$ cat config.mk
export PLATFORM = asap7
export DESIGN_NAME = core_mem_arbiter_flat
export DESIGN_NICKNAME = d
export VERILOG_FILES = /design/src/rtl/core_mem_arbiter_pkg.sv /design/src/rtl/core_mem_arbiter_if.sv /design/src/rtl/arb_id_fifo.sv /design/src/rtl/core_mem_arbiter.sv /design/src/flat_wrapper.sv
export SDC_FILE = /design/constraint.sdc
export NUM_CORES = 1
export LEC_CHECK = 0
export BUFFER_PORTS_ARGS = -buffer_cell BUFx2_ASAP7_75t_R
export CORE_UTILIZATION = 40
export CORNER = BC
export DETAILED_ROUTE_END_ITERATION = 8
export GPL_ROUTABILITY_DRIVEN = 0
export MAX_ROUTING_LAYER = M5
export PLACE_DENSITY_LB_ADDON = 0.15
export SYNTH_ARGS = -nofsm -noshare
export SYNTH_HDL_FRONTEND = slang
export SYNTH_SLANG_ARGS = --single-unit
$ cat constraint.sdc
# times in ps, capacitances in fF
create_clock -name clk -period 423 [get_ports clk]
set_input_delay 21.15 -clock clk [delete_from_list [all_inputs] [get_ports clk]]
set_output_delay 21.15 -clock clk [all_outputs]
set_load 3 [all_outputs]
$ cat src/rtl/core_mem_arbiter_pkg.sv
// Shared types and defaults for the core-to-memory arbiter.
package core_mem_arbiter_pkg;

    localparam int unsigned ARB_NUM_CORES   = 4;
    localparam int unsigned ARB_OUTSTANDING = 8;
    localparam int unsigned ARB_CNT_WIDTH   = 32;

    typedef logic [$clog2(ARB_NUM_CORES)-1:0] core_id_t;

    typedef struct packed {
        logic        we;
        logic [31:0] addr;
        logic [31:0] data;
    } request_t;

    typedef enum logic [0:0] {
        SlotEmpty,
        SlotFull
    } slot_state_e;

endpackage

$ cat src/rtl/core_mem_arbiter_if.sv
// Bundles the per-core request/response signals and the memory-controller port.
interface core_mem_arbiter_if
    import core_mem_arbiter_pkg::*;
#(
    parameter int unsigned NUM_CORES = ARB_NUM_CORES
) ();

    logic [NUM_CORES-1:0] core_req_valid;
    request_t             core_req [NUM_CORES];
    logic [NUM_CORES-1:0] core_req_ready;
    logic [NUM_CORES-1:0] core_rsp_valid;
    request_t             core_rsp;
    logic                 mem_req_valid;
    request_t             mem_req;
    logic                 mem_req_ready;
    logic                 mem_rsp_valid;
    request_t             mem_rsp;

    // Arbiter side.
    modport slave (
        input  core_req_valid, core_req, mem_req_ready, mem_rsp_valid, mem_rsp,
        output core_req_ready, core_rsp_valid, core_rsp, mem_req_valid, mem_req
    );

    // Environment side: cores plus memory controller.
    modport master (
        output core_req_valid, core_req, mem_req_ready, mem_rsp_valid, mem_rsp,
        input  core_req_ready, core_rsp_valid, core_rsp, mem_req_valid, mem_req
    );

endinterface

$ cat src/rtl/arb_id_fifo.sv
// In-order FIFO of granted core ids; the head names the core owed the next response.
module arb_id_fifo #(
    parameter int unsigned Depth = 8,
    parameter int unsigned Width = 2
) (
    input  logic             clk_i,
    input  logic             rst_ni,
    input  logic             push_i,
    input  logic [Width-1:0] push_data_i,
    input  logic             pop_i,
    output logic             full_o,
    output logic             empty_o,
    output logic [Width-1:0] head_o
);

    localparam int unsigned PtrW = $clog2(Depth);

    logic [Width-1:0] mem_q [Depth];
    logic [PtrW-1:0]  wptr_q, wptr_d, rptr_q, rptr_d;
    logic [PtrW:0]    cnt_q, cnt_d;
    logic             do_push, do_pop;

    assign full_o  = (cnt_q == (PtrW + 1)'(Depth));
    assign empty_o = (cnt_q == '0);
    assign do_push = push_i && !full_o;
    assign do_pop  = pop_i && !empty_o;
    assign head_o  = mem_q[rptr_q];

    always_comb begin
        wptr_d = wptr_q + PtrW'(do_push);
        rptr_d = rptr_q + PtrW'(do_pop);
        cnt_d  = cnt_q + (PtrW + 1)'(do_push) - (PtrW + 1)'(do_pop);
    end

    always_ff @(posedge clk_i or negedge rst_ni) begin
        if (!rst_ni) begin
            wptr_q <= '0;
            rptr_q <= '0;
            cnt_q  <= '0;
        end else begin
            wptr_q <= wptr_d;
            rptr_q <= rptr_d;
            cnt_q  <= cnt_d;
        end
    end

    // Storage needs no reset: entries are only read once counted valid.
    always_ff @(posedge clk_i) begin
        if (do_push) begin
            mem_q[wptr_q] <= push_data_i;
        end
    end

endmodule

$ cat src/rtl/core_mem_arbiter.sv
// Round-robin arbiter sharing one memory-controller port among cores, with in-order response routing.
// Optional per-core grant/stall counters are built when ARB_PERF_CNT_EN is defined.
module core_mem_arbiter
    import core_mem_arbiter_pkg::*;
#(
    parameter int unsigned NUM_CORES   = ARB_NUM_CORES,
    parameter int unsigned OUTSTANDING = ARB_OUTSTANDING
`ifdef ARB_PERF_CNT_EN
    ,
    parameter int unsigned CNT_WIDTH   = ARB_CNT_WIDTH
`endif
) (
    input  logic              clk,
    input  logic              reset,
    core_mem_arbiter_if.slave bus,
    output logic              err_unexp_rsp
`ifdef ARB_PERF_CNT_EN
    ,
    output logic [CNT_WIDTH-1:0] grant_cnt [NUM_CORES],
    output logic [CNT_WIDTH-1:0] stall_cnt [NUM_CORES]
`endif
);

    localparam int unsigned IdW = $clog2(NUM_CORES);

    slot_state_e          slot_q, slot_d;
    logic [IdW-1:0]       rr_q, rr_d, win, head;
    logic                 found, grant, pop, fifo_full, fifo_empty;
    request_t             mem_req_q, mem_req_d, core_rsp_q, core_rsp_d;
    logic [NUM_CORES-1:0] core_rsp_valid_q, core_rsp_valid_d, ready;
    logic                 err_q, err_d;

    // First valid core at or above the rr pointer; IdW-bit addition gives the wrap.
    always_comb begin
        found = 1'b0;
        win   = rr_q;
        for (int unsigned i = 0; i < NUM_CORES; i++) begin
            if (!found && bus.core_req_valid[rr_q + IdW'(i)]) begin
                found = 1'b1;
                win   = rr_q + IdW'(i);
            end
        end
    end

    // Full FIFO blocks grants even when a pop happens this cycle; reset forces outputs low.
    assign grant = reset && found && !fifo_full && (slot_q == SlotEmpty || bus.mem_req_ready);
    assign ready = grant ? (NUM_CORES'(1) << win) : '0;
    assign pop   = bus.mem_rsp_valid && !fifo_empty;

    always_comb begin
        slot_d    = slot_q;
        mem_req_d = mem_req_q;
        rr_d      = rr_q;
        unique case (slot_q)
            SlotEmpty: if (grant) slot_d = SlotFull;
            SlotFull:  if (!grant && bus.mem_req_ready) slot_d = SlotEmpty;
        endcase
        if (grant) begin
            mem_req_d = bus.core_req[win];
            rr_d      = win + IdW'(1);
        end
    end

    always_comb begin
        core_rsp_valid_d = '0;
        core_rsp_d       = core_rsp_q;
        err_d            = err_q | (bus.mem_rsp_valid & fifo_empty);
        if (pop) begin
            core_rsp_valid_d = NUM_CORES'(1) << head;
            core_rsp_d       = bus.mem_rsp;
        end
    end

    always_ff @(posedge clk or negedge reset) begin
        if (!reset) begin
            slot_q           <= SlotEmpty;
            rr_q             <= '0;
            mem_req_q        <= '0;
            core_rsp_q       <= '0;
            core_rsp_valid_q <= '0;
            err_q            <= 1'b0;
        end else begin
            slot_q           <= slot_d;
            rr_q             <= rr_d;
            mem_req_q        <= mem_req_d;
            core_rsp_q       <= core_rsp_d;
            core_rsp_valid_q <= core_rsp_valid_d;
            err_q            <= err_d;
        end
    end

    arb_id_fifo #(
        .Depth (OUTSTANDING),
        .Width (IdW)
    ) u_id_fifo (
        .clk_i       (clk),
        .rst_ni      (reset),
        .push_i      (grant),
        .push_data_i (win),
        .pop_i       (pop),
        .full_o      (fifo_full),
        .empty_o     (fifo_empty),
        .head_o      (head)
    );

    assign bus.core_req_ready = ready;
    assign bus.mem_req_valid  = (slot_q == SlotFull);
    assign bus.mem_req        = mem_req_q;
    assign bus.core_rsp_valid = core_rsp_valid_q;
    assign bus.core_rsp       = core_rsp_q;
    assign err_unexp_rsp      = err_q;

`ifdef ARB_PERF_CNT_EN
    logic [CNT_WIDTH-1:0] grant_cnt_q [NUM_CORES];
    logic [CNT_WIDTH-1:0] grant_cnt_d [NUM_CORES];
    logic [CNT_WIDTH-1:0] stall_cnt_q [NUM_CORES];
    logic [CNT_WIDTH-1:0] stall_cnt_d [NUM_CORES];

    always_comb begin
        for (int unsigned i = 0; i < NUM_CORES; i++) begin
            grant_cnt_d[i] = grant_cnt_q[i] + CNT_WIDTH'(ready[i]);
            stall_cnt_d[i] = stall_cnt_q[i] + CNT_WIDTH'(bus.core_req_valid[i] & ~ready[i]);
        end
    end

    always_ff @(posedge clk or negedge reset) begin
        if (!reset) begin
            for (int unsigned i = 0; i < NUM_CORES; i++) begin
                grant_cnt_q[i] <= '0;
                stall_cnt_q[i] <= '0;
            end
        end else begin
            for (int unsigned i = 0; i < NUM_CORES; i++) begin
                grant_cnt_q[i] <= grant_cnt_d[i];
                stall_cnt_q[i] <= stall_cnt_d[i];
            end
        end
    end

    assign grant_cnt = grant_cnt_q;
    assign stall_cnt = stall_cnt_q;
`endif

endmodule
$ cat src/flat_wrapper.sv
// flat-port wrapper written by rule: the top's interface ports become plain ports
module core_mem_arbiter_flat import core_mem_arbiter_pkg::*;
#(
    parameter int unsigned NUM_CORES   = ARB_NUM_CORES,
    parameter int unsigned OUTSTANDING = ARB_OUTSTANDING

)
  (clk, reset, err_unexp_rsp, bus_core_req_valid, bus_core_req, bus_mem_req_ready, bus_mem_rsp_valid, bus_mem_rsp, bus_core_req_ready, bus_core_rsp_valid, bus_core_rsp, bus_mem_req_valid, bus_mem_req);
  core_mem_arbiter_if #(.NUM_CORES(NUM_CORES)) bus_i ();
  input  logic clk;
  input  logic reset;
  output logic err_unexp_rsp;
  input wire logic [$bits(bus_i.core_req_valid)-1:0] bus_core_req_valid;
  input wire logic [$bits(bus_i.core_req)-1:0] bus_core_req;
  input wire logic [$bits(bus_i.mem_req_ready)-1:0] bus_mem_req_ready;
  input wire logic [$bits(bus_i.mem_rsp_valid)-1:0] bus_mem_rsp_valid;
  input wire logic [$bits(bus_i.mem_rsp)-1:0] bus_mem_rsp;
  output wire logic [$bits(bus_i.core_req_ready)-1:0] bus_core_req_ready;
  output wire logic [$bits(bus_i.core_rsp_valid)-1:0] bus_core_rsp_valid;
  output wire logic [$bits(bus_i.core_rsp)-1:0] bus_core_rsp;
  output wire logic [$bits(bus_i.mem_req_valid)-1:0] bus_mem_req_valid;
  output wire logic [$bits(bus_i.mem_req)-1:0] bus_mem_req;
  assign bus_i.core_req_valid = bus_core_req_valid;
  assign bus_i.core_req = {>>{bus_core_req}};
  assign bus_i.mem_req_ready = bus_mem_req_ready;
  assign bus_i.mem_rsp_valid = bus_mem_rsp_valid;
  assign bus_i.mem_rsp = bus_mem_rsp;
  assign bus_core_req_ready = bus_i.core_req_ready;
  assign bus_core_rsp_valid = bus_i.core_rsp_valid;
  assign bus_core_rsp = bus_i.core_rsp;
  assign bus_mem_req_valid = bus_i.mem_req_valid;
  assign bus_mem_req = bus_i.mem_req;
  core_mem_arbiter #(.NUM_CORES(NUM_CORES), .OUTSTANDING(OUTSTANDING)) u_core (.clk(clk), .reset(reset), .bus(bus_i), .err_unexp_rsp(err_unexp_rsp));
endmodule
$ cat asap7_excerpts/config.mk
# Some lines of asap7/config.mk
# A value set with ?= is a default, which the design's own settings replace.
export DONT_USE_CELLS          = *x1p*_ASAP7* *xp*_ASAP7*
export DONT_USE_CELLS          += SDF* ICG*
export PLACE_DENSITY ?= 0.60
export MIN_ROUTING_LAYER       ?= M2
export MIN_CLK_ROUTING_LAYER   ?= M4
export MAX_ROUTING_LAYER       ?= M7
$ cat asap7_excerpts/tech.lef
# Some lines of asap7/lef/asap7_tech_1x_201209.lef
LAYER M2
  TYPE ROUTING ;
  DIRECTION HORIZONTAL ;
  WIDTH 0.018 ;
  PITCH 0.045 0.036 ;
END M2
LAYER M3
  TYPE ROUTING ;
  DIRECTION VERTICAL ;
  PITCH 0.036 ;
  WIDTH 0.018 ;
END M3
LAYER M4
  TYPE ROUTING ;
  DIRECTION HORIZONTAL ;
  PITCH 0.048 ;
  WIDTH 0.024 ;
END M4
LAYER M5
  TYPE ROUTING ;
  DIRECTION VERTICAL ;
  PITCH 0.048 ;
  WIDTH 0.024 ;
END M5
LAYER M6
  TYPE ROUTING ;
  DIRECTION HORIZONTAL ;
  PITCH 0.064 ;
  WIDTH 0.032 ;
END M6
LAYER M7
  TYPE ROUTING ;
  DIRECTION VERTICAL ;
  PITCH 0.064 ;
  WIDTH 0.032 ;
  TYPE ROUTING ;
  DIRECTION VERTICAL ;
END M7
# Some lines of asap7/lef/asap7sc7p5t_28_R_1x_220121a.lef
SITE asap7sc7p5t
  CLASS CORE ;
  SIZE 0.054 BY 0.270 ;
END asap7sc7p5t
$ cat asap7_excerpts/setRC.tcl
# Some lines of asap7/setRC.tcl
# kohm/um and fF/um, for estimates until the routed wires are extracted.
set_layer_rc -layer M2 -resistance 4.62311E-02 -capacitance 1.84542E-01
set_layer_rc -layer M3 -resistance 3.63251E-02 -capacitance 1.53955E-01
set_layer_rc -layer M4 -resistance 2.03083E-02 -capacitance 1.89434E-01
set_layer_rc -layer M5 -resistance 1.93005E-02 -capacitance 1.71593E-01
set_layer_rc -layer M6 -resistance 1.18619E-02 -capacitance 1.76146E-01
set_layer_rc -layer M7 -resistance 1.25311E-02 -capacitance 1.47030E-01
set_wire_rc -signal -resistance 3.23151E-02 -capacitance 1.73323E-01
set_wire_rc -clock -resistance 5.13971E-02 -capacitance 1.44549E-01
$ cat asap7_excerpts/cells.lib
/* Parts of the Liberty data used for synthesis and timing (excerpt, values as in the source).
   Cells: for some kinds of gate, the type with the most instances after synthesis of the first run.
   Some cells of the worst setup path after layout of the first run are included. Some of that
   path's arcs have their delay table, with only the index points near the path's slews and loads.
   Units and nominal conditions, the same in each file, are given once. Everything else is left out.
   */
/* asap7/lib/NLDM/asap7sc7p5t_INVBUF_RVT_FF_nldm_220122.lib.gz */
library (asap7sc7p5t_INVBUF_RVT_FF_nldm_211120) {
  delay_model : table_lookup;
  capacitive_load_unit (1,ff);
  leakage_power_unit : "1pW";
  time_unit : "1ps";
  voltage_unit : "1V";
  nom_temperature : 0;
  nom_voltage : 0.77;
  operating_conditions (PVT_0P77V_0C) {
    process : 1;
    temperature : 0;
    voltage : 0.77;
  }
  lu_table_template (delay_template_7x7_x1) {
    variable_1 : input_net_transition;
    variable_2 : total_output_net_capacitance;
  }
  cell (BUFx2_ASAP7_75t_R) {
    area : 0.0729;
    pin (Y) {
      direction : output;
      function : "A";
      max_capacitance : 92.16;
      timing () {
        related_pin : "A";
        timing_sense : positive_unate;
        timing_type : combinational;
        cell_rise (delay_template_7x7_x1) {
          index_1 ("10, 20");
          index_2 ("2.88, 5.76, 11.52");
          values ( \
            "16.6819, 20.7855, 28.5441", \
            "19.4002, 23.4934, 31.2509" \
          );
        }
      }
    }
    pin (A) {
      direction : input;
      capacitance : 0.577042;
      rise_capacitance : 0.577042;
      fall_capacitance : 0.576706;
    }
  }
  cell (INVx1_ASAP7_75t_R) {
    area : 0.04374;
    leakage_power () {
      value : 32.6162;
    }
    pin (Y) {
      direction : output;
      function : "!A";
      max_capacitance : 46.08;
    }
    pin (A) {
      direction : input;
      capacitance : 0.683716;
      rise_capacitance : 0.683678;
      fall_capacitance : 0.683716;
    }
  }
}
/* asap7/lib/NLDM/asap7sc7p5t_OA_RVT_FF_nldm_211120.lib.gz */
library (asap7sc7p5t_OA_RVT_FF_nldm_211120) {
  lu_table_template (delay_template_7x7_x1) {
    variable_1 : input_net_transition;
    variable_2 : total_output_net_capacitance;
  }
  cell (OA211x2_ASAP7_75t_R) {
    area : 0.11664;
    pin (Y) {
      direction : output;
      function : "(A1 * B * C) + (A2 * B * C)";
      max_capacitance : 92.16;
      timing () {
        related_pin : "A2";
        timing_sense : positive_unate;
        timing_type : combinational;
        cell_rise (delay_template_7x7_x1) {
          index_1 ("20, 40");
          index_2 ("2.88, 5.76");
          values ( \
            "25.7867, 30.5321", \
            "30.025, 34.8583" \
          );
        }
      }
    }
    pin (A1) {
      direction : input;
      capacitance : 0.541166;
      rise_capacitance : 0.536639;
      fall_capacitance : 0.541166;
    }
    pin (A2) {
      direction : input;
      capacitance : 0.570419;
      rise_capacitance : 0.570067;
      fall_capacitance : 0.570419;
    }
    pin (B) {
      direction : input;
      capacitance : 0.437017;
      rise_capacitance : 0.437017;
      fall_capacitance : 0.430291;
    }
    pin (C) {
      direction : input;
      capacitance : 0.447261;
      rise_capacitance : 0.447261;
      fall_capacitance : 0.439142;
    }
  }
  cell (OA21x2_ASAP7_75t_R) {
    area : 0.10206;
    leakage_power () {
      value : 118.393;
    }
    pin (Y) {
      direction : output;
      function : "(A1 * B) + (A2 * B)";
      max_capacitance : 92.16;
    }
    pin (A1) {
      direction : input;
      capacitance : 0.618357;
      rise_capacitance : 0.61012;
      fall_capacitance : 0.618357;
    }
    pin (A2) {
      direction : input;
      capacitance : 0.64849;
      rise_capacitance : 0.64849;
      fall_capacitance : 0.648421;
    }
    pin (B) {
      direction : input;
      capacitance : 0.636321;
      rise_capacitance : 0.636321;
      fall_capacitance : 0.629252;
    }
  }
}
/* asap7/lib/NLDM/asap7sc7p5t_SIMPLE_RVT_FF_nldm_211120.lib.gz */
library (asap7sc7p5t_SIMPLE_RVT_FF_nldm_250407) {
  lu_table_template (delay_template_7x7) {
    variable_1 : input_net_transition;
    variable_2 : total_output_net_capacitance;
  }
  cell (AND2x2_ASAP7_75t_R) {
    area : 0.08748;
    cell_leakage_power : 91.3895;
    leakage_power () {
      value : 91.3895;
    }
    pin (Y) {
      direction : output;
      function : "(A * B)";
      max_capacitance : 92.16;
    }
    pin (A) {
      direction : input;
      capacitance : 0.565527;
      rise_capacitance : 0.565527;
      fall_capacitance : 0.554236;
    }
    pin (B) {
      direction : input;
      capacitance : 0.577011;
      rise_capacitance : 0.576139;
      fall_capacitance : 0.577011;
    }
  }
  cell (AND3x1_ASAP7_75t_R) {
    area : 0.08748;
    pin (Y) {
      direction : output;
      function : "(A * B * C)";
      max_capacitance : 46.08;
      timing () {
        related_pin : "A";
        timing_sense : positive_unate;
        timing_type : combinational;
        cell_rise (delay_template_7x7) {
          index_1 ("80, 160, 320");
          index_2 ("0.72, 1.44");
          values ( \
            "28.0943, 30.7526", \
            "34.8629, 37.6854", \
            "44.3464, 47.5245" \
          );
        }
      }
    }
    pin (A) {
      direction : input;
      capacitance : 0.653322;
      rise_capacitance : 0.652422;
      fall_capacitance : 0.653322;
    }
    pin (B) {
      direction : input;
      capacitance : 0.612447;
      rise_capacitance : 0.612447;
      fall_capacitance : 0.601276;
    }
    pin (C) {
      direction : input;
      capacitance : 0.645417;
      rise_capacitance : 0.645417;
      fall_capacitance : 0.633478;
    }
  }
  cell (NAND3x1_ASAP7_75t_R) {
    area : 0.16038;
    pin (Y) {
      direction : output;
      function : "(!A) + (!B) + (!C)";
      max_capacitance : 46.08;
      timing () {
        related_pin : "B";
        timing_sense : negative_unate;
        timing_type : combinational;
        cell_rise (delay_template_7x7) {
          index_1 ("10, 20, 40");
          index_2 ("0.72, 1.44");
          values ( \
            "10.8462, 12.8956", \
            "13.9325, 16.2046", \
            "18.5257, 21.4435" \
          );
        }
      }
    }
    pin (A) {
      direction : input;
      capacitance : 1.42068;
      rise_capacitance : 1.41627;
      fall_capacitance : 1.42068;
    }
    pin (B) {
      direction : input;
      capacitance : 1.38196;
      rise_capacitance : 1.38196;
      fall_capacitance : 1.33708;
    }
    pin (C) {
      direction : input;
      capacitance : 1.33341;
      rise_capacitance : 1.33341;
      fall_capacitance : 1.28371;
    }
  }
}
/* asap7/lib/NLDM/asap7sc7p5t_SEQ_RVT_FF_nldm_220123.lib */
library (asap7sc7p5t_SEQ_RVT_FF_nldm_220123) {
  lu_table_template (delay_template_7x7) {
    variable_1 : input_net_transition;
    variable_2 : total_output_net_capacitance;
  }
  cell (DFFASRHQNx1_ASAP7_75t_R) {
    area : 0.37908;
    leakage_power () {
      value : 190.671;
    }
    pin (QN) {
      direction : output;
      function : "IQN";
      max_capacitance : 46.08;
      timing () {
        related_pin : "CLK";
        timing_sense : non_unate;
        timing_type : rising_edge;
        cell_fall (delay_template_7x7) {
          index_1 ("10, 20, 40");
          index_2 ("2.88, 5.76, 11.52");
          values ( \
            "48.2945, 57.9249, 73.4601", \
            "51.0991, 60.73, 76.2625", \
            "55.2367, 64.8754, 80.4174" \
          );
        }
      }
    }
    pin (CLK) {
      direction : input;
      capacitance : 0.503152;
      rise_capacitance : 0.503152;
      fall_capacitance : 0.502958;
    }
    pin (D) {
      direction : input;
      capacitance : 0.623429;
      rise_capacitance : 0.623429;
      fall_capacitance : 0.620511;
    }
    pin (RESETN) {
      direction : input;
      capacitance : 0.802909;
      rise_capacitance : 0.802909;
      fall_capacitance : 0.800303;
    }
    pin (SETN) {
      direction : input;
      capacitance : 1.16446;
      rise_capacitance : 1.16211;
      fall_capacitance : 1.16446;
    }
    ff (IQN,IQNN) {
      clear : "!SETN";
      clocked_on : "CLK";
      next_state : "!D";
      preset : "!RESETN";
    }
  }
}
=== Yosys cells after proc, flatten, opt, wreduce, memory -nomap -nowiden ===
Memory sizes are Yosys's and may differ from the RTL's.
Cells that the tools add are included.

* Memory bits (writable): 16
* Output and inout bits: 140
* Register bits: 148
* Memories kept: 1
* Input bits: 333
* Word-level logic and storage cells: 77

{| class="wikitable"
|+ Memories
! memory !! words !! width !! read ports !! clocked after memory_dff !! wr ports !! line !! text
|-
| u_core.u_id_fifo.mem_q || 8 || 2 || 1 || 0 || 1 || arb_id_fifo.sv:18 || <nowiki>logic [Width-1:0] mem_q [Depth];</nowiki>
|}

* Reduce and logical (&&, ||, !) cells: 18
* Multiplexer cells: 25
* Bitwise gates (word level): 4
* Order comparisons: 5
* Add/subtract/negate cells: 8
* Shifts and indexed selects: 2
* Equal/unequal tests: 1

{| class="wikitable"
|+ Operator list
! cell !! number
|-
| 65-bit binary-select mux with 2-bit select || 1
|-
| 65-bit two-way mux || 2
|-
| 2-bit by 3-bit < comparator with 1-bit output, second input constant || 4
|-
| 1-bit two-way mux || 12
|-
| 1-bit logical AND || 10
|-
| 1-bit binary-select mux with 2-bit select || 4
|-
| 4-bit two-way mux || 2
|-
| 1-bit by 2-bit left shift with 4-bit output, first input constant || 2
|-
| 3-bit by 1-bit adder with 3-bit output || 2
|-
| 1-bit zero test || 6
|-
| 2-bit two-way mux || 3
|-
| 2-bit by 1-bit adder with 2-bit output, second input constant || 2
|-
| 2-bit adder, second input constant || 2
|-
| 4-bit by 1-bit adder with 4-bit output || 1
|-
| 4-bit equality test, second input constant || 1
|-
| 4-bit zero test || 1
|-
| 4-bit by 1-bit subtractor with 4-bit output || 1
|-
| 3-bit greater-or-equal comparator, second input constant || 1
|-
| 2-bit inverter with 3-bit output || 1
|-
| 1-bit one-hot mux with 2 select lines || 1
|-
| 1-bit bitwise AND || 1
|-
| 1-bit logical OR || 1
|-
| 1-bit inverter || 1
|-
| 1-bit OR || 1
|}

=== Longest topological paths before layout ===
Gate-level depths: netlist of the first run.

* Word-level depth: 19
* Gate-level depth with buffers: 10
* Depth with buffers taken out: 8

=== By module ===
A second synthesis of the first run with hierarchy kept.

* Cells, all modules: 1,163
* Area total of the unflattened synthesis: 144.940 um2

{| class="wikitable"
|+ Modules (own cells, without submodules)
! module !! cells an instance !! area each (um2) !! seq. area each (um2) !! instances
|-
| core_mem_arbiter || 1,000 || 123.259 || 52.313 || 1
|-
| arb_id_fifo || 163 || 21.680 || 8.456 || 1
|}

=== Least setup slack after synthesis of the first run ===
OpenSTA, ideal clock, no wires.

* Path type: reg2reg
* From: reg u_core.u_id_fifo.cnt_q[0]
* To: reg u_core.u_id_fifo.cnt_q[2]
* Clock period less this slack: 253.0 ps
* Path slack: 170.0 ps
* Stages on the path, launching flop included: 10
* Data required time: 408.3 ps
* Arrival time: 238.4 ps
* Buffers on the path: 2
* Library setup time: 14.7 ps
* Cell sequence: DFFASRHQNx1 > AND3x1 > NAND2x1 > AND2x2 > BUFx2 > BUFx2 > AND2x2 > FAx1 > XNOR2x2 > XNOR2x2

* Longest elaborated chain between the ends: 7
* Elaborated cells between the ends (all ways): 11
* Classes of those cells: add/sub: 2; eq/ne: 1; reduce/logical: 8

{| class="wikitable"
|+ RTL lines
! what !! line !! text
|-
| start, declared || arb_id_fifo.sv:20 || <nowiki>logic [PtrW:0] cnt_q, cnt_d;</nowiki>
|-
| start signal, assigned || arb_id_fifo.sv:43 || <nowiki>cnt_q <= cnt_d;</nowiki>
|-
| 4-bit equality test || arb_id_fifo.sv:23 || <nowiki>assign full_o = (cnt_q == (PtrW + 1)'(Depth));</nowiki>
|-
| 1-bit zero test || arb_id_fifo.sv:25, core_mem_arbiter.sv:46 ||
|-
| 1-bit logical AND (2 in a row) || core_mem_arbiter.sv:46 || <nowiki>assign grant = reset && found && !fifo_full && (slot_q == SlotEmpty || bus.mem_req_ready);</nowiki>
|-
| 1-bit logical AND || arb_id_fifo.sv:25 || <nowiki>assign do_push = push_i && !full_o;</nowiki>
|-
| 4-bit by 1-bit adder with 4-bit output || arb_id_fifo.sv:32 || <nowiki>cnt_d = cnt_q + (PtrW + 1)'(do_push) - (PtrW + 1)'(do_pop);</nowiki>
|-
| 4-bit by 1-bit subtractor with 4-bit output * || arb_id_fifo.sv:32 ||
|-
| via u_core.u_id_fifo.cnt_d[2] || arb_id_fifo.sv:20 ||
|}

The timed path passes the listed nets; every way through them passes the cells marked *.
A chain may end at the register's enable or synchronous reset.

=== Worst setup path after layout of the first run ===
* From: reg u_core.u_id_fifo.cnt_q[0]
* To: out bus_core_req_ready[1]

* Longest elaborated chain between the ends: 5

{| class="wikitable"
|+ RTL lines
! what !! line !! text
|-
| 4-bit equality test || arb_id_fifo.sv:23 ||
|-
| 1-bit zero test || core_mem_arbiter.sv:46 ||
|-
| 1-bit logical AND (2 in a row) || core_mem_arbiter.sv:46 ||
|-
| 4-bit two-way mux || core_mem_arbiter.sv:47 || <nowiki>assign ready = grant ? (NUM_CORES'(1) << win) : '0;</nowiki>
|-
| end, declared || flat_wrapper.sv:18 || <nowiki>output wire logic [$bits(bus_i.core_req_ready)-1:0] bus_core_req_ready;</nowiki>
|}

No other way between the ends.

=== Cells and area after synthesis of the first run, for the excerpt's cell types ===
{| class="wikitable"
|+ Cells by type
! cell type !! number !! area of all instances (um2)
|-
| AND2x2 || 203 || 17.758
|-
| INVx1 || 163 || 7.130
|-
| DFFASRHQNx1 || 148 || 56.104
|-
| OA21x2 || 78 || 7.961
|-
| BUFx2 || 57 || 4.155
|-
| OA211x2 || 11 || 1.283
|-
| AND3x1 || 8 || 0.700
|-
| NAND3x1 || 1 || 0.160
|-
| other types (20) || 310 || 39.774
|-
| all cells || 979 || 135.025
|}

=== Slew, load and delay along the final worst setup path of the first run ===
Extracted parasitics: loads include the wires, and delays are computed at the effective capacitance, not at the whole load.

* Path type: reg2out
* Clock arrival at the launching flip-flop: 62.0 ps

{| class="wikitable"
|+ Arcs
! cell type !! pins !! transitions !! wire delay to the input (ps) !! slew at the input (ps) !! load (fF) !! arc delay (ps) !! arrival at the output (ps)
|-
| DFFASRHQNx1 || CLK to QN || rise to fall || 0.0 || 12.1 || 4.75 || 55.0 || 117.0
|-
| NAND3x1 || B to Y || fall to rise || 0.4 || 38.1 || 1.37 || 20.6 || 138.0
|-
| OA211x2 || A2 to Y || rise to rise || 0.1 || 22.8 || 2.89 || 26.3 || 164.4
|-
| OA21x2 || B to Y || rise to rise || 0.2 || 15.0 || 26.94 || 51.2 || 215.9
|-
| BUFx3 || A to Y || rise to rise || 4.7 || 90.3 || 39.99 || 52.5 || 273.1
|-
| AND3x1 || A to Y || rise to rise || 16.4 || 104.2 || 0.67 || 29.9 || 319.5
|-
| BUFx2 || A to Y || rise to rise || 0.1 || 11.2 || 3.19 || 17.3 || 336.8
|}

* Arrival time: 337.1 ps
* Data required time: 401.9 ps
* Path slack: 64.7 ps

==> impl_metrics.yaml, run 1 <==
clocking:
  clk_latency_ps: 64
  numCtsBuffers: 17
  clk_pin_slew_worst_paths_ps: 13
  cts.sinks: 164
  cts_tree: "built"
  cts_root_buffer: "BUFx4"
  htree_levels: 4
  clock_path_buffers: 2
floorplanning:
  placementRows: 67
  die_h_um: 20.4
  die_area_um2: 415
  die_w_um: 20.4
  io_pins: 473
  coreArea_um2: 331
  start_util_pct: 40.8
cells_and_area:
  n_antenna_cell: 0
  syn_to_final_growth_pct: 58.7
  nNetsFinal: 2348
  final_common_cell: "BUFx2"
  final_layout_size_suffix_gt1_share_pct: 66.2
  design_area_um2: 214
  layout_common_cells: "928 x BUFx2, 203 x AND2x2, 165 x INVx1, 148 x DFFASRHQNx1, 148 x TIEHIx1"
  fill_cells: 1790
run:
  cap_violations: 0
min_path:
  min-delay-start: "bus_mem_rsp[20]"
  min_delay_path_depth: 5
  hold_end: "u_core.bus.core_rsp[20]$_DFFE_PN0P_"
  hp-class: "in2reg"
grt:
  overflow: 0
  globalRouteTotalUtil_pct: 16.3
  grt_max_degree: 78
  grt_pass1_wl_um: 6540
  grt_pass1_vias: 12700
route:
  vias: 13600
  routed_wl_um: 4440
  drt_iter0_drc: 260
  viasPerCell: 6.28
  wire_per_inst_um: 2.05
  route.detailed.drc: 0
  first_pass_iters: 4
  ant_nets: 0
critical_path:
  critPathRequiredTime_ps: 402
  rrSetupSlack_ps: 87
  worstPathArrival_ps: 337
  critPathKind: "reg2out"
  startpoint_type: "flop"
  r2r_cells: 9
  r2r-end: "u_core.bus.mem_req[59]$_DFFE_PN0P_"
  cp-end-kind: "output pin"
  crit_fanout: 45
  r2r_start: "u_core.rr_q[0]$_DFFE_PN0P_"
sta:
  rsz0062_at_grt: "no"
  setup_viol: 0
  slew_viol_final: 0
  period_share_pct: 84.7
  fin_setup_tns_ps: 0
  slew_headroom_pct: 10.8
  fin_skew_ps: 4.68
  final.min_clock_period_ps: 358
  tightest_slew_ps: 286
  max_freq_ghz: 2.79
  hold_violations: 0
pwr:
  p_int_w: 0.00247
  cellLeakagePower_nw: 114
  netSwitchingPower_w: 0.00134
  peakVddDrop_mv: 6.13
  power_density_nw_per_um2: 17800
  power.switching_fraction_pct: 35.2
  power_frac_comb_pct: 56.6
  p_seq_share_pct: 27.3
  clockPowerShare_pct: 16.1
yosys:
  syn-mean-instance-area_um2: 0.138
  ys_types: 28
  yosysTopAreaCell: "DFFASRHQNx1"
  synth.top_cell.area_share_pct: 41.6
  yosysWarnings: 1
  ys_seq_area_share_pct: 45.0
  synth-main-ff-cell: "DFFASRHQNx1"
  synth.area.top_cells: "DFFASRHQNx1 42%, AND2x2 13%, AO221x1 7.0%"
  async_flop_share_pct: 90.2
  netlist_area_um2: 135
  ys_ff_latch: 164
  postSynthCellCount: 979
placement:
  dpl_cell_area_um2: 175
  portBuffers: 472
  dp_hpwl_um: 3050
run_status:
  status: "complete, no violations"
## state kept, by name, indices dropped and copies added (netlist names)
| name | count |
|---|---|
| u_core.u_id_fifo.mem_q | 16 |
| u_core.err_unexp_rsp | 1 |
| u_core.bus.core_rsp | 65 |
| u_core.u_id_fifo.wptr_q | 3 |
| u_core.u_id_fifo.cnt_q | 4 |
| u_core.rr_q | 2 |
| u_core.bus.mem_req_valid | 1 |
| u_core.bus.mem_req | 65 |
| u_core.u_id_fifo.rptr_q | 3 |
| u_core.bus.core_rsp_valid | 4 |
## metrics by stage
stage	util (%)	hold WS (ps)	total power, W	setup WS (ps)	std cells
floorplan	-	4.25	0.00245	170	1126
global placement	52.8	31.6	0.00285	114	1672
detailed placement	52.8	32.4	0.00285	115	1672
CTS	62.3	-12.6	0.00368	68.6	2049
global route	64.7	0.105	0.00392	50.2	2161
finish	64.7	3.96	0.00381	64.7	2161
## synth_stat cells (2+ instances only)
| cell | n |
|---|---|
| DFFASRHQNx1 | 148 |
| DFFHQNx1 | 16 |
| NAND2x1 | 23 |
| OA22x2 | 65 |
| OA211x2 | 11 |
| INVx1 | 163 |
| BUFx6f | 8 |
| OR4x1 | 7 |
| OA21x2 | 78 |
| NOR2x1 | 8 |
| OR3x1 | 11 |
| XNOR2x2 | 7 |
| OAI21x1 | 5 |
| AO21x1 | 77 |
| AND2x2 | 203 |
| AND3x1 | 8 |
| AND4x1 | 3 |
| BUFx2 | 57 |
| AO221x1 | 65 |
| BUFx3 | 7 |
| XOR2x2 | 2 |
## cell families (layout without fill, tap and decap cells)
family	Yosys count	in the layout	synth area share, %
AND/OR/NAND/NOR	267	267	17.6
other	1	148	0.0324
flip-flops	164	164	45.0
buffers and inverters	235	1136	9.67
XOR/XNOR	9	9	1.07
AO/OA/AOI/OAI	302	302	26.5
adder cells (fa/ha/maj)	1	1	0.151
## timing repair
item                      4_1_cts  5_1_grt
hold buffers                  345      112
gates resized for setup         0        0
setup buffers                   0        0
hold endpoints to repair      171       33
## layout make-up
class / count / area (um^2) / share of cell area (%)
Clock inverter: 9 / 0.685 / 0.320
Clock buffer: 23 / 5.35 / 2.50
Tap cell: 134 / 3.91 / 1.82
Sequential cell: 164 / 60.8 / 28.4
Timing Repair Buffer: 941 / 68.8 / 32.1
Inverter: 163 / 7.13 / 3.33
Tie cell: 148 / 6.47 / 3.02
Multi-Input combinational cell: 579 / 61.2 / 28.6
## worst max-delay path by stage
stage	slack [ps]	start	depth (start not counted)	endpoint
final	65	u_core.u_id_fifo.cnt_q[0]$_DFF_PN0_	6	bus_core_req_ready[1]
after global routing	50	u_core.u_id_fifo.cnt_q[0]$_DFF_PN0_	6	bus_core_req_ready[0]
after CTS	69	u_core.u_id_fifo.cnt_q[0]$_DFF_PN0_	6	bus_core_req_ready[1]
after detailed placement	115	reset	7	u_core.u_id_fifo.mem_q[2][1]$_DFFE_PP_
after global placement	114	reset	7	u_core.u_id_fifo.mem_q[0][1]$_DFFE_PP_
after floorplan	170	u_core.u_id_fifo.cnt_q[0]$_DFF_PN0_	9	u_core.u_id_fifo.cnt_q[2]$_DFF_PN0_
## metal layers
layer | up-vias | wire (um) | track usage, %
M4 | 279 | 600 | 5.37
M6 | 0 | 0 | -
M7 | - | 0 | -
M5 | 0 | 342 | 5.61
M1 | 5182 | - | -
M3 | 1125 | 1990 | 23.5
M2 | 6978 | 1510 | 27.2
## worst max-delay path, cell delays in order, from the launching register on
cell and delay, ps:
DFFASRHQNx1 55, NAND3x1 21, OA211x2 26, OA21x2 51
BUFx3 53, AND3x1 30, BUFx2 17
## power by group through the flow
stage	sequential, W	combinational (W)	clock, W
2_1_floorplan	0.00102	0.00143	0
3_3_place_gp	0.00105	0.00180	0
3_5_place_dp	0.00105	0.00180	0
4_1_cts	0.00104	0.00202	0.000617
5_1_grt	0.00105	0.00224	0.000636
6_report	0.00104	0.00215	0.000612
No activity file was read; power rests on OpenSTA's default activity.
==> inputs of run 2 (changes only) <==
- ABC_AREA: unset -> 1
- clock period: 423 -> 290 ps (I/O delays scaled with it)
==> run 2 against run 1 <==
  * The flow now finishes with violations (negative hold slack, negative setup slack)
  * Combinational power rose to 4.2 times the previous value
  * Largest cell class unchanged
  * Die area rose by 23%
  * First-iteration DRC count rose by 45%
  * Via count rose by 44%
  * Clock skew barely moved
  * Routed wire length rose by 49%
==> impl_metrics.yaml, run 2 <==
sta:
  period_share_pct: 110
  tightest_slew_ps: 247
  hold_violations: 25
  final.setup.worst_slack_ps: -30.0
  rsz0062_at_grt: "yes"
  fin_hold_ws_ps: -2.67
  fin_skew_ps: 4.64
  fin_setup_tns_ps: -1441
  slew_viol_final: 0
  max_freq_ghz: 3.12
  slew_headroom_pct: 22.7
  setup_viol: 96
  final.min_clock_period_ps: 320
placement:
  portBuffers: 472
  dp_hpwl_um: 3840
  dp.cells: 2082
min_path:
  min_delay_path_depth: 7
  min-delay-start: "bus_core_req[233]"
  hold_end: "u_core.bus.mem_req[38]$_DFFE_PN0P_"
  hp-class: "in2reg"
pwr:
  cellLeakagePower_nw: 164
  peakVddDrop_mv: 22.0
  design_power_total_w: 0.0115
  power_density_nw_per_um2: 37600
critical_path:
  critPathRequiredTime_ps: 276
  cpLargestDelayFamily: "buffers and inverters"
  critPathMaxStageDelay_ps: 43
  crit_fanout: 7
  critPathKind: "reg2out"
  worstPathArrival_ps: 306
  rrSetupSlack_ps: -24
  cp-end-kind: "output pin"
  critPathBufInv: 6
  r2r_start: "u_core.rr_q[0]$_DFFE_PN0P_"
  cp_slowest_cell: "DFFASRHQNx1"
  r2r_cells: 17
  startpoint_type: "flop"
  r2r-end: "u_core.bus.mem_req[54]$_DFFE_PN0P_"
  crit_chain: "BUFx6f > BUFx12f > NAND2x2 > BUFx6f > AOI21x1 > NOR2x2 > NAND3x2 > OA21x2 > NAND2x2 > BUFx6f > INVx4 > NAND2x2 > NOR2x1 > BUFx3"
route:
  wire_per_inst_um: 2.12
  vias: 19600
  viasPerCell: 6.26
  routed_wl_um: 6630
  drt_iter0_drc: 377
  ant_nets: 0
  route.detailed.drc: 0
  first_pass_iters: 4
floorplanning:
  die_w_um: 22.6
  start_util_pct: 40.7
  placementRows: 75
  die_area_um2: 509
  io_pins: 473
  die_h_um: 22.6
  coreArea_um2: 416
yosys:
  yosysMostFrequentCell: "INVx1"
  ys_types: 31
  synth-main-ff-cell: "DFFASRHQNx1"
  yosysTopAreaCell: "DFFASRHQNx1"
  ys_seq_area_share_pct: 35.9
  syn-mean-instance-area_um2: 0.128
  async_flop_share_pct: 90.2
  netlist_area_um2: 169
  synth.area.top_cells: "DFFASRHQNx1 33%, AOI21x1 14%, OAI21x1 9.7%"
  postSynthCellCount: 1319
  ys_ff_latch: 164
  synth.top_cell.area_share_pct: 33.2
  yosysWarnings: 1
  ys_top_cells_by_count: "220 x INVx1, 205 x AOI21x1, 160 x NOR2x1"
cells_and_area:
  layout_common_cells: "1424 x BUFx2, 218 x INVx1, 205 x AOI21x1, 148 x DFFASRHQNx1, 148 x TIEHIx1"
  final_util_pct: 73.5
  nNetsFinal: 3299
  fill_cells: 1733
  syn_to_final_growth_pct: 80.5
  multi_input_area_um2: 93.4
  n_antenna_cell: 0
  seq_area_um2: 60.8
  stdcell_count: 3128
  final_common_cell: "BUFx2"
  final_layout_size_suffix_gt1_share_pct: 59.4
run_status:
  failed_checks: "negative hold slack, negative setup slack"
  status: "complete, but fails checks"
grt:
  grt_max_degree: 131
  overflow: 0
  grt_pass1_vias: 15800
  grt_pass1_wl_um: 8130
  globalRouteTotalUtil_pct: 16.4
clocking:
  clk_pin_slew_worst_paths_ps: 15
  cts_tree: "built"
  cts.sinks: 164
  htree_levels: 4
  clock_path_buffers: 2
  clk_latency_ps: 66
  cts_root_buffer: "BUFx4"
  numCtsBuffers: 17
run:
  cap_violations: 0
run 2: worst register-to-register path, stage by stage (launching register included):
cell and delay (ps):
DFFASRHQNx1 43, BUFx6f 20, BUFx6f 15, XNOR2x2 24, OAI21x1 12, NAND2x2 16, BUFx6f 16, NAND3x2 9
BUFx3 16, AOI21x1 8, AOI21x1 12, BUFx6f 17, BUFx3 15, BUFx12f 14, BUFx12f 22, AOI21x1 14
NOR2x1 14, AOI21x1 10
run 2: cell families (layout without fill, tap and decap cells):
logic type                 Yosys count  after routing  synth area share, %
buffers and inverters              314           1825                 10.9
DFF                                164            164                 35.9
and+or+nand+nor                    373            374                 22.4
AOI/OAI and AO/OA                  453            453                 29.5
xor gates and xnor gates            13             13                 1.23
adders and majority gates            1              1                0.121
other                                1            148               0.0259
run 2: timing repair:
item | 4_1_cts | 5_1_grt
endpoints found under the hold margin | 188 | 133
hold buffers | 433 | 522
resized for setup | 102 | 37
gates cloned | 14 | 0
pin swaps | 103 | 19
setup buffers | 32 | 13
endpoints found under the setup margin | 52 | 84
run 2: worst max path at each step:
stage / startpoint / to / cells after the start
after global routing: u_core.rr_q[0]$_DFFE_PN0P_ / bus_core_req_ready[1] / 14
after global placement: u_core.rr_q[0]$_DFFE_PN0P_ / u_core.bus.mem_req[13]$_DFFE_PN0P_ / 14
after detailed placement: u_core.rr_q[0]$_DFFE_PN0P_ / u_core.bus.mem_req[10]$_DFFE_PN0P_ / 14
final: u_core.rr_q[0]$_DFFE_PN0P_ / bus_core_req_ready[1] / 14
after CTS: u_core.rr_q[0]$_DFFE_PN0P_ / bus_core_req_ready[2] / 12
after floorplan: u_core.rr_q[0]$_DFFE_PN0P_ / u_core.bus.mem_req[52]$_DFFE_PN0P_ / 15
run 2: metal layers:
metal,track usage (%),wire length [um],part of all wire [%]
M3,25.1,3350,50
M4,4.28,841,13
M7,-,0,0
M5,4.37,398,6.0
M2,28.1,2050,31
M6,-,0,0
run 2: area by class of cell:
type                            instances  area share, %
Timing Repair Buffer                 1570           40.8
Multi-Input combinational cell        841           30.6
Sequential cell                       164           19.9
Inverter                              223           3.25
Tie cell                              148           2.12
Clock buffer                           23           1.49
Tap cell                              150           1.43
Clock inverter                          9          0.449
run 2: stage by stage:
stage | worst slack, ps | area, um^2
global route | -41.8 | 305
floorplan | 10.0 | 176
detailed placement | -5.84 | 216
finish | -30.0 | 305
global placement | -1.69 | 216
CTS | -36.5 | 264
run 2: report_power, final:
| part | switching [W] | total, W | leakage [nW] | internal, W |
|---|---|---|---|---|
| Combinational | 0.00504 | 0.00905 | 139 | 0.00400 |
| Clock | 0.000378 | 0.000838 | 5.05 | 0.000460 |
| Sequential | 0.000247 | 0.00160 | 19.9 | 0.00135 |
| Total | 0.00567 | 0.0115 | 164 | 0.00582 |
==> inputs of run 3 (changes only) <==
- SKIP_CTS_REPAIR_TIMING: unset -> 1
==> run 3 against run 2 <==
  * Critical path type unchanged
  * Via count shrank 20%
  * Clock skew up 0.37 ps
  * Highest routed layer unchanged
  * Clock-buffer cell count unchanged
  * Sequential share of layout area increased by 3.3 points
  * Final cell count fell by 18%
  * The run still ends with negative hold slack, negative setup slack unresolved
  * Final area decreased by 14%
==> impl_metrics.yaml, run 3 (same netlist as run 2, synthesis figures left out) <==
critical_path:
  r2r_cells: 14
  r2r-end: "u_core.bus.mem_req[24]$_DFFE_PN0P_"
  crit_fanout: 7
  worstPathArrival_ps: 315
  critPathRequiredTime_ps: 276
  critPathKind: "reg2out"
  r2r_start: "u_core.rr_q[0]$_DFFE_PN0P_"
  rrSetupSlack_ps: -29
  startpoint_type: "flop"
  cp-end-kind: "output pin"
grt:
  grt_pass1_vias: 13100
  overflow: 0
  globalRouteTotalUtil_pct: 14.4
  grt_max_degree: 131
  grt_pass1_wl_um: 7060
cells_and_area:
  multi_input_area_um2: 93.7
  final_layout_size_suffix_gt1_share_pct: 50.0
  final_util_pct: 63.1
  seq_area_um2: 60.8
  layout_common_cells: "900 x BUFx2, 218 x INVx1, 205 x AOI21x1, 150 x NOR2x1"
  n_antenna_cell: 0
  design_area_um2: 262
  syn_to_final_growth_pct: 55.0
  fill_cells: 2157
  final_common_cell: "BUFx2"
  nNetsFinal: 2747
clocking:
  cts_root_buffer: "BUFx4"
  cts.sinks: 164
  clk_latency_ps: 67
  numCtsBuffers: 17
  clock_path_buffers: 2
  htree_levels: 4
  clk_pin_slew_worst_paths_ps: 14
  cts_tree: "built"
sta:
  period_share_pct: 114
  fin_skew_ps: 5.01
  final.min_clock_period_ps: 329
  slew_viol_final: 0
  max_freq_ghz: 3.04
  tightest_slew_ps: 291
  rsz0062_at_grt: "yes"
  final.setup.worst_slack_ps: -39.2
  fin_hold_ws_ps: -27.3
  hold_violations: 131
  setup_viol: 66
  slew_headroom_pct: 9.17
run_status:
  failed_checks: "negative hold slack, negative setup slack"
  status: "complete, but fails checks"
min_path:
  hp-class: "in2reg"
  min_delay_path_depth: 5
  hold_end: "u_core.bus.mem_req[25]$_DFFE_PN0P_"
  min-delay-start: "bus_core_req[155]"
route:
  route.detailed.drc: 0
  first_pass_iters: 4
  top_layer: "M5"
  vias: 15800
  ant_nets: 0
  routed_wl_um: 5140
  viasPerCell: 6.12
  wl_m2_um: 1870
  wire_per_inst_um: 2.00
  wl_m4_um: 586
  dr_wl_m3_um: 2410
  drt_iter0_drc: 220
floorplanning:
  start_util_pct: 40.7
  die_w_um: 22.6
  die_h_um: 22.6
  io_pins: 473
  coreArea_um2: 416
  placementRows: 75
  die_area_um2: 509
placement:
  portBuffers: 472
  dp_hpwl_um: 3840
  dpl_cell_area_um2: 216
run:
  cap_violations: 0
## run 3: through the flow
| stage | hold WS, ps | cells | setup WS (ps) | TNS (ps) |
|---|---|---|---|---|
| after global placement | 29.3 | 2082 | -1.69 | -7.49 |
| after CTS | -44.0 | 2114 | -73.9 | -517 |
| after floorplan | -2.40 | 1466 | 10.0 | 0 |
| after global routing | -30.8 | 2576 | -52.9 | -1712 |
| after detailed placement | 29.6 | 2082 | -5.84 | -91.2 |
| final | -27.3 | 2576 | -39.2 | -945 |
## run 3: worst max path at each step
| stage | from | to | slack [ps] | depth (start not counted) |
|---|---|---|---|---|
| floorplan | u_core.rr_q[0]$_DFFE_PN0P_ | u_core.bus.mem_req[52]$_DFFE_PN0P_ | 10 | 15 |
| global placement | u_core.rr_q[0]$_DFFE_PN0P_ | u_core.bus.mem_req[13]$_DFFE_PN0P_ | -2 | 14 |
| detailed placement | u_core.rr_q[0]$_DFFE_PN0P_ | u_core.bus.mem_req[10]$_DFFE_PN0P_ | -6 | 14 |
| CTS | u_core.rr_q[0]$_DFFE_PN0P_ | bus_core_req_ready[0] | -74 | 13 |
| global route | u_core.rr_q[0]$_DFFE_PN0P_ | bus_core_req_ready[1] | -53 | 14 |
| finish | u_core.rr_q[0]$_DFFE_PN0P_ | bus_core_req_ready[0] | -39 | 12 |
## run 3: final cells by class
type	count	area share [%]
clock inverters	9	0.523
inverters	223	3.78
repair buffers	1019	30.9
tie cells	148	2.47
multi-input cells	840	35.7
well taps	150	1.67
clock buffers	23	1.73
flip-flops and latches	164	23.2
## run 3: worst max-delay path, stage by stage (launching register included)
cell and delay [ps]:
DFFASRHQNx1 43, BUFx6f 20, INVx6 9, BUFx3 13
NAND2x1 9, AOI21x1 14, NOR2x2 18, NAND3x2 20
OAI21x1 14, XOR2x2 37, NOR2x2 16, AND2x4 17
BUFx6f 12
## run 3: layer usage
layer  vias to the layer above  global-route usage, %
M1                        6191                      -
M2                        8216                   25.6
M3                        1086                   19.9
M4                         272                   4.30
M5                           0                   5.11
M6                           0                      -
M7                           -                      -
Power of run 3 is left out: the tool's default activity adds up to more than one toggle a clock period on the data nets, which glitch-free logic cannot reach.
